`src/rtl/fwd_hazard_unit.sv`:
```
// Forwarding select generation and load-use stall control for the 5-stage pipeline.
// Optional feature: define FW_WB_BYPASS_EN to add a post-writeback forwarding source
// (wb_wb_i / wb_rd_i, select code 11) for register files without write-through.
module fwd_hazard_unit #(
    parameter int unsigned REG_AW   = 5,
    parameter int unsigned NUM_SRC  = 2,
    parameter int unsigned LOAD_LAT = 1,
    parameter int unsigned CNT_W    = 4
) (
    input  logic                      clk_i,
    input  logic                      rst_n_i,
    input  logic                      mem_stall_i,
    input  logic [NUM_SRC*REG_AW-1:0] id_src_i,
    input  logic [NUM_SRC-1:0]        id_src_vld_i,
    input  logic [NUM_SRC*REG_AW-1:0] ex_src_i,
    input  logic                      idex_memrd_i,
    input  logic [REG_AW-1:0]         idex_rd_i,
    input  logic                      exmem_wb_i,
    input  logic [REG_AW-1:0]         exmem_rd_i,
    input  logic                      memwb_wb_i,
    input  logic [REG_AW-1:0]         memwb_rd_i,
`ifdef FW_WB_BYPASS_EN
    input  logic                      wb_wb_i,
    input  logic [REG_AW-1:0]         wb_rd_i,
`endif
    output logic [2*NUM_SRC-1:0]      fwd_sel_o,
    output logic                      stall_o,
    output logic                      bubble_o,
    output logic                      busy_o
);

    typedef enum logic {StIdle, StStall} state_e;

    localparam logic [CNT_W-1:0] CntInit = CNT_W'(LOAD_LAT - 1);
    localparam logic [CNT_W-1:0] CntLast = CNT_W'(1);

    state_e             state_q, state_d;
    logic [CNT_W-1:0]   cnt_q, cnt_d;
    logic [NUM_SRC-1:0] id_hit;
    logic               hz;

    // Producers writing x0 are never valid forwarding sources.
    logic exmem_ok, memwb_ok;
    assign exmem_ok = exmem_wb_i && (exmem_rd_i != '0);
    assign memwb_ok = memwb_wb_i && (memwb_rd_i != '0);
`ifdef FW_WB_BYPASS_EN
    logic wb_ok;
    assign wb_ok = wb_wb_i && (wb_rd_i != '0);
`endif

    for (genvar k = 0; k < NUM_SRC; k++) begin : g_src
        logic [REG_AW-1:0] ex_src;
        logic [REG_AW-1:0] id_src;
        logic [1:0]        sel;

        assign ex_src = ex_src_i[k*REG_AW +: REG_AW];
        assign id_src = id_src_i[k*REG_AW +: REG_AW];

        // Per-operand select, youngest producer first.
        always_comb begin
            sel = 2'b00;
            if (exmem_ok && (exmem_rd_i == ex_src)) begin
                sel = 2'b10;
            end else if (memwb_ok && (memwb_rd_i == ex_src)) begin
                sel = 2'b01;
`ifdef FW_WB_BYPASS_EN
            end else if (wb_ok && (wb_rd_i == ex_src)) begin
                sel = 2'b11;
`endif
            end
        end

        assign fwd_sel_o[2*k +: 2] = sel;
        assign id_hit[k]           = id_src_vld_i[k] && (id_src == idex_rd_i);
    end

    assign hz = idex_memrd_i && (idex_rd_i != '0) && (|id_hit);

    // Stall FSM next-state and outputs; hz only matters when idle and not frozen.
    always_comb begin
        state_d  = state_q;
        cnt_d    = cnt_q;
        stall_o  = 1'b0;
        bubble_o = 1'b0;
        busy_o   = 1'b0;
        unique case (state_q)
            StIdle: begin
                if (mem_stall_i) begin
                    stall_o = 1'b1;
                end else if (hz) begin
                    stall_o  = 1'b1;
                    bubble_o = 1'b1;
                    if (LOAD_LAT > 1) begin
                        state_d = StStall;
                        cnt_d   = CntInit;
                    end
                end
            end
            StStall: begin
                stall_o = 1'b1;
                busy_o  = 1'b1;
                if (!mem_stall_i) begin
                    bubble_o = 1'b1;
                    cnt_d    = cnt_q - 1'b1;
                    if (cnt_q == CntLast) begin
                        state_d = StIdle;
                    end
                end
            end
            default: begin
                state_d = StIdle;
                cnt_d   = '0;
            end
        endcase
    end

    // State and counter registers.
    always_ff @(posedge clk_i or negedge rst_n_i) begin
        if (!rst_n_i) begin
            state_q <= StIdle;
            cnt_q   <= '0;
        end else begin
            state_q <= state_d;
            cnt_q   <= cnt_d;
        end
    end

endmodule

```
`config.mk`:
```
export PLATFORM = ihp-sg13g2
export DESIGN_NAME = fwd_hazard_unit
export DESIGN_NICKNAME = d
export VERILOG_FILES = /design/src/rtl/fwd_hazard_unit.sv
export SDC_FILE = /design/constraint.sdc
export NUM_CORES = 1
export LEC_CHECK = 0
export ABC_AREA = 1
export BUFFER_PORTS_ARGS = -buffer_cell sg13g2_buf_4
export CELL_PAD_IN_SITES_DETAIL_PLACEMENT = 1
export CELL_PAD_IN_SITES_GLOBAL_PLACEMENT = 2
export CORE_MARGIN = 35
export CORE_UTILIZATION = 24
export CTS_BUF_LIST = sg13g2_buf_4
export CTS_CLUSTER_SIZE = 8
export DETAILED_ROUTE_END_ITERATION = 16
export PLACE_DENSITY_LB_ADDON = 0.1
export SLEW_MARGIN = 0
export SYNTH_ARGS = -nofsm -noshare
export SYNTH_HDL_FRONTEND = slang
export SYNTH_SLANG_ARGS = --single-unit
```
`constraint.sdc`:
```
create_clock -name clk_i -period 0.86 [get_ports clk_i]
set_input_delay 0.129 -clock clk_i [delete_from_list [all_inputs] [get_ports clk_i]]
set_output_delay 0.129 -clock clk_i [all_outputs]
set_load 0.02 [all_outputs]
```
# ---- Word level (Yosys, flattened, before mapping)
# Cells that the tools add are included.
dict set report classes {
  addsub 1
  eq_ne 7
  n_bitwise 2
  muxes 14
  n_reduce_logical 15
}
# operator count
set op_table {}
lappend op_table {{$eq A5 B5 Y1} 6}
lappend op_table {{$reduce_bool A5 Y1} 3}
lappend op_table {{$logic_and A1 B1 Y1} 10}
lappend op_table {{$mux W1} 10}
lappend op_table {{$eq A4 B1 Y1 const B} 1}
lappend op_table {{$mux W2} 2}
lappend op_table {{$pmux W1 S2} 2}
lappend op_table {{$sub A4 B1 Y4 const B} 1}
lappend op_table {{$not A1 Y1} 2}
lappend op_table {{$reduce_and A2 Y1} 1}
lappend op_table {{$reduce_or A2 Y1} 1}
dict set report totals {
  word_cells 41
  input_bits 43
  register_bits 5
}

# ---- Depth between registers and ports, before layout
# Gate-level depths: netlist of the first run.
dict set report logic_depth {
  ltp_word 7
  depth_mapped 8
  depth_no_buf 8
}

# ---- Worst setup path before layout of the first run
# Ideal clock, no wire load.
dict set report synth_path {
  path_type {input -> output}
  start {in exmem_rd_i[0]}
  end {out fwd_sel_o[0]}
  path_buffers 0
  arrival_time_ps 745
  slack_ps -14
  cell_stages 4
  path_cell_list {xnor2_1 -> nand3_1 -> nor3_1 -> nor3_1}
}
dict set report synth_via {
  elab_chain_cells 4
}
# item line
set synth_rtl {}
lappend synth_rtl {{start: declaration} 19} ;# input logic [REG_AW-1:0] exmem_rd_i,
lappend synth_rtl {{$reduce_bool A5 Y1} 44} ;# assign exmem_ok = exmem_wb_i && (exmem_rd_i != '0);
lappend synth_rtl {{$logic_and A1 B1 Y1} 44}
lappend synth_rtl {{$logic_and A1 B1 Y1 *} 62} ;# if (exmem_ok && (exmem_rd_i == ex_src)) begin
lappend synth_rtl {{$mux W2 *} 62}
lappend synth_rtl {{end: declaration} 26} ;# output logic [2*NUM_SRC-1:0] fwd_sel_o,
# Every way passes the cells marked *; elsewhere a longest branch is shown, timed or not.

# ---- Worst setup path after layout of the first run
dict set report layout_path {
  start {in ex_src_i[7]}
  end {out fwd_sel_o[2]}
}
dict set report layout_via {
  elab_chain_cells 4
}
# item line
set layout_rtl {}
lappend layout_rtl {{start: declaration} 15} ;# input logic [NUM_SRC*REG_AW-1:0] ex_src_i,
lappend layout_rtl {{$eq A5 B5 Y1} 64} ;# end else if (memwb_ok && (memwb_rd_i == ex_src)) begin
lappend layout_rtl {{$logic_and A1 B1 Y1} 64}
lappend layout_rtl {{$mux W1} 64}
lappend layout_rtl {{$mux W2 *} 62}
# Marks and branches as above.

==> impl_metrics.yaml, run 1 <==
logic_synthesis:
  yosys-top-cells-area: "dfrbpq_1 21%, xnor2_1 20%, xor2_1 13%"
  yosysWarningCount: 1
  synthFlopType: "dfrbpq_1"
  ys_seq_area_frac: 0.206
  syn-cell-area_sq_um: 1190
  synth.top_cells.by_count: "20 x nand2_1, 16 x xnor2_1, 11 x xor2_1"
  syn_inst: 100
  synth.distinct_cells: 16
  synth_top_cell_by_area: "dfrbpq_1"
  avgSynthCellArea_sq_um: 11.9
  yosysMostFrequentCell: "nand2_1"
  synth_nets: 143
  yosysTopAreaCellShare: 0.206
  synth-seq-cells: 5
routing:
  avgRoutedWirePerCell_microns: 29.0
  route.metal4.wl_microns: 0
  drt-initial-drc-count: 29
  drtPass1Iterations: 2
  ant_nets: 0
  via_count: 798
  wl_metal3_microns: 2380
  avgViaCountPerCell: 4.87
  wl_metal2_microns: 2380
  drc_errors: 0
  wl_microns: 4760
placed_design:
  dpl_cell_area_sq_um: 1970
  numPortBuffers: 49
  place_congestion: 0.525
  post-place-ws_ps: -155
  place_inst: 158
  dp_hpwl_microns: 4250
sta:
  fmax_mhz: 1100
  fin_crit_sh: 1.05
  grt_setup_unrepaired: "yes"
  finClkSkew_ps: 1.66
  relSlewSlack: 0.943
  setup_ws_ps: -47.3
  tightest_slew_ps: 143
  hold_violations: 0
  fin_crit_ps: 907
  setup_viol: 4
  drv_fanout: 0
  maxSlewViolCount: 0
clocking:
  hold_buffers: 0
  cts_tree: "done"
  clkLatencyLatePin_ps: 160
  cts.path.max_buffers: 2
  cts_max_level: 1
  clk_pin_slew_ps: 30
  cts_buffers: 3
  cts-root-buf: "buf_4"
  cts.sinks: 5
floorplanning:
  coreArea_sq_um: 4500
  dieArea_sq_um: 19700
  initial_core_util: 0.264
  die_y_microns: 140
  io_pins: 50
  dieWidth_microns: 140
  rows: 17
  nWellTaps: 0
finish:
  fin_area_sq_um: 2380
  post-route-util: 0.529
  fin_nets: 208
  diodes: 0
  final_layout_size_suffix_gt1_frac: 0.476
  fillers: 306
  seqCellArea_sq_um: 247
  multi_input_area_sq_um: 983
  layoutNonFillerInstCount: 164
  area_growth_pct: 100
global_routing:
  grt_start_max_net_pins: 6
  grt_antenna_before_repair: 0
  grt_pass1_vias: 920
  grt_pass1_wl_microns: 6780
  grt_remaining_overflow: 0
  grt_util_all_layers: 0.0321
outcome:
  violations: "setup timing"
  status: "complete, but fails checks"
pwr:
  power.density_nw_per_um2: 518
  leakage_nw: 144
  peakVddDrop_mv: 4.01
critical_path:
  endpoint_kind: "output port"
  startpoint_type: "primary input"
  crit_arrival_ps: 780
  ff2ff_setup_slack_ps: 80
  cp-startpoint: "ex_src_i[7]"
  critPathKind: "in -> out"
  reg2reg_from: "state_q$_DFF_PN0_"
  required_ps: 730
  path_max_fanout: 2
min_path:
  hold_path_class: "in -> async"
run:
  max_cap_viol_count: 0
## registers in the layout, indices dropped and copies added (netlist names)
name,flops
state_q,1
cnt_q,4
## cell usage in the layout, fill, tap and decap left out
master / n
nor4_2: 1
xnor2_1: 16
nor3_1: 2
nand3_1: 7
inv_2: 3
nand2_2: 8
nor3_2: 6
buf_8: 10
a21oi_2: 1
dfrbpq_2: 1
xor2_1: 11
inv_4: 2
buf_1: 11
nor4_1: 1
inv_1: 5
dfrbpq_1: 4
a21oi_1: 3
buf_4: 37
nor2b_1: 1
nor2_2: 4
buf_16: 5
nand3b_1: 1
nand2b_1: 6
nor2_1: 6
nand2_1: 12
## layout make-up
class                      count  share of cell area
timing repair buffer          60               0.435
multi-input combinational     86               0.413
sequential                     5               0.104
inverter                       9              0.0274
clock buffer                   3              0.0183
clock inverter                 1             0.00229
## path summary, 6_finish.rpt
| kind | endpoint | cells past startpoint |
|---|---|---|
| setup / recovery | fwd_sel_o[2] | 6 |
| hold / removal | cnt_q[1]$_DFFE_PN0P_ | 1 |
| setup reg to reg | cnt_q[2]$_DFFE_PN0P_ | 5 |
| hold reg to reg | cnt_q[3]$_DFFE_PN0P_ | 1 |
| max in group asynchronous | state_q$_DFF_PN0_ | 1 |
| min in group clk_i | cnt_q[0]$_DFFE_PN0P_ | 3 |
## timing repair
| action | CTS | global route |
|---|---|---|
| gates resized for setup | 27 | 15 |
| setup buffers | 0 | 2 |
| pin swaps | 17 | 13 |
| endpoints found under the hold margin | 0 | 0 |
| endpoints found under the setup margin | 6 | 6 |
## cells by family after synthesis
kind of cell	share of synthesized area
AO/OA/AOI/OAI	0.0305
AND/OR/NAND/NOR	0.386
buffers and inverters	0.0488
XOR/XNOR	0.329
flip-flops	0.206
## critical path: stages
cell	delay, ps
buf_16	60
xor2_1	100
nor3_1	110
nand3_1	120
nor3_2	150
buf_8	110
## stage by stage
step / total power [W] / hold slack (ps) / TNS, ps
final: 0.00123 / 167 / -129
after global routing: 0.00131 / 161 / -378
after CTS: 0.00121 / 166 / -109
after detailed placement: 0.000956 / 272 / -443
after global placement: 0.000944 / 268 / -332
after floorplan: 0.000719 / 226 / -27.0
## report_power, final
part / switching (W) / total (W) / internal (W)
sequential: 0.0000416 / 0.000510 / 0.000468
clock: 0.0000681 / 0.000199 / 0.000130
combinational: 0.000211 / 0.000525 / 0.000313
total: 0.000321 / 0.00123 / 0.000912
## layer usage
metal,track usage,up-vias,share of wire
Metal3,0.0570,0,0.50
Metal5,0,-,0
Metal4,0,0,0
Metal2,0.0726,348,0.50
Metal1,-,450,-
No activity file was read; power rests on OpenSTA's default activity.
==> run 2, diff against run 1 <==
- SETUP_SLACK_MARGIN: default -> 0.02
- SLEW_MARGIN: 0 -> 30
- clock period: 0.86 -> 0.9 ns (I/O delays scaled with it)
==> impl_metrics.yaml, run 2 (synthesized netlist as in run 1, its figures left out) <==
sta:
  drv_fanout: 0
  hold_violations: 0
  fin_crit_sh: 1.00
  grt_setup_unrepaired: "yes"
  finClkSkew_ps: 2.06
  fin_crit_ps: 904
  tightest_slew_ps: 150
  setup_viol: 1
  fin_tns_setup_ps: -4.24
  fmax_mhz: 1110
  setup_ws_ps: -4.24
  relSlewSlack: 0.940
  maxSlewViolCount: 0
global_routing:
  metal4_usage: 0
  grt_remaining_overflow: 0
  grt_util_all_layers: 0.0337
  gr-max-usage-layer: "Metal2"
  grt_pass1_vias: 902
  grt_start_max_net_pins: 6
  grt_pass1_wl_microns: 7070
  global_route.usage.metal2: 0.0801
  metal3_usage: 0.0570
  grt_antenna_before_repair: 0
finish:
  layoutNonFillerInstCount: 164
  seqCellArea_sq_um: 245
  fillers: 311
  final_common_cell: "buf_4"
  mostFrequentLayoutCells: "34 x buf_4, 16 x xnor2_1, 16 x buf_8, 11 x nand2_1, 11 x xor2_1"
  multi_input_area_sq_um: 1010
  largest_reg_flops: 4
  area_growth_pct: 103
  regMostFlops: "cnt_q"
  diodes: 0
  post-route-util: 0.536
  biggestRegsByFlops: "cnt_q x4, state_q x1"
  fin_nets: 208
  final_layout_size_suffix_gt1_frac: 0.512
routing:
  avgRoutedWirePerCell_microns: 30.3
  avgViaCountPerCell: 5.08
  drc_errors: 0
  drt-initial-drc-count: 20
  wl_microns: 4960
  drtPass1Iterations: 4
  via_count: 833
  ant_nets: 0
min_path:
  hold_path_class: "in -> async"
outcome:
  status: "complete, but fails checks"
  violations: "setup timing"
floorplanning:
  dieWidth_microns: 140
  coreArea_sq_um: 4500
  initial_core_util: 0.264
  dieArea_sq_um: 19700
  io_pins: 50
  rows: 17
  nWellTaps: 0
  die_y_microns: 140
critical_path:
  crit_arrival_ps: 770
  endpoint_kind: "output port"
  path_buf_inv: 2
  crit_family: "simple AND/OR/NAND/NOR gates"
  ff2ff_setup_slack_ps: 70
  rr_worst_depth: 5
  cp-startpoint: "memwb_rd_i[1]"
  path_max_fanout: 2
  slowest_stage: "nor3_2"
  critical_path.max_stage_delay_ps: 140
  r2r-end: "cnt_q[3]$_DFFE_PN0P_"
  critPathKind: "in -> out"
  cp_cell_sequence: "buf_8, xor2_1, nor3_2, nand3_1, nor3_2, buf_8"
  reg2reg_from: "state_q$_DFF_PN0_"
  required_ps: 760
  startpoint_type: "primary input"
clocking:
  cts.sinks: 5
  clk_pin_slew_ps: 30
  cts_max_level: 1
  cts-root-buf: "buf_4"
  clkLatencyLatePin_ps: 160
  cts_tree: "done"
  cts.path.max_buffers: 2
  cts_buffers: 3
placed_design:
  numPortBuffers: 49
  post-place-ws_ps: -95.5
  dp_hpwl_microns: 4370
  place_congestion: 0.528
  place_inst: 158
pwr:
  power_w: 0.00119
  power.density_nw_per_um2: 492
  leakage_nw: 141
  peakVddDrop_mv: 3.05
run:
  max_cap_viol_count: 0
## run 2: cell types whose count changed in the layout (fill, tap and decap cells not counted), moves of 2 or more
cell,delta
buf_8,+6
buf_16,-2
inv_4,+2
buf_1,-2
buf_4,-3
## run 2: worst reg2reg max path: cells and delay by family, from the launching register on
| kind | cells | stage delay, ps |
|---|---|---|
| flops | 1 | 210 |
| simple gates | 3 | 330 |
| buf+inv | 1 | 50 |
| xor+xnor | 1 | 120 |
## run 2: worst max path at each step
| stage | cells after the start | slack [ps] | to |
|---|---|---|---|
| CTS | 9 | -10 | bubble_o |
| global route | 7 | -60 | fwd_sel_o[0] |
| global placement | 10 | -50 | bubble_o |
| finish | 6 | -4 | fwd_sel_o[0] |
| floorplan | 4 | 10 | fwd_sel_o[0] |
| detailed placement | 10 | -100 | bubble_o |
## run 2: through the flow
step / instance area (sq um) / hold slack [ps]
after floorplan: 1190 / 232
after global placement: 1970 / 268
after detailed placement: 1970 / 272
after CTS: 2230 / 174
after global routing: 2410 / 171
final: 2410 / 173
## run 2: metal layers
metal	part of all wire	up-vias	routed length, microns
Metal2	0.51	381	2540
Metal3	0.49	0	2420
Metal5	0	-	0
Metal1	-	452	-
Metal4	0	0	0
## run 2: repair_timing
| item | in CTS | in global routing |
|---|---|---|
| setup endpoints to repair | 6 | 7 |
| hold buffers | 0 | 0 |
| setup buffers | 0 | 2 |
| resized for setup | 30 | 22 |
| pin swaps | 23 | 14 |
## run 2: layout make-up
type / count / share of cell area
multi-input combinational: 86 / 0.417
inverter: 9 / 0.0308
clock buffer: 3 / 0.0180
timing repair buffer: 60 / 0.430
clock inverter: 1 / 0.00226
sequential: 5 / 0.102
## run 2: power by group
group | total, W | switching, W | internal [W]
Clock | 0.000186 | 0.0000613 | 0.000125
Combinational | 0.000512 | 0.000211 | 0.000301
Sequential | 0.000489 | 0.0000444 | 0.000445
Total | 0.00119 | 0.000317 | 0.000871
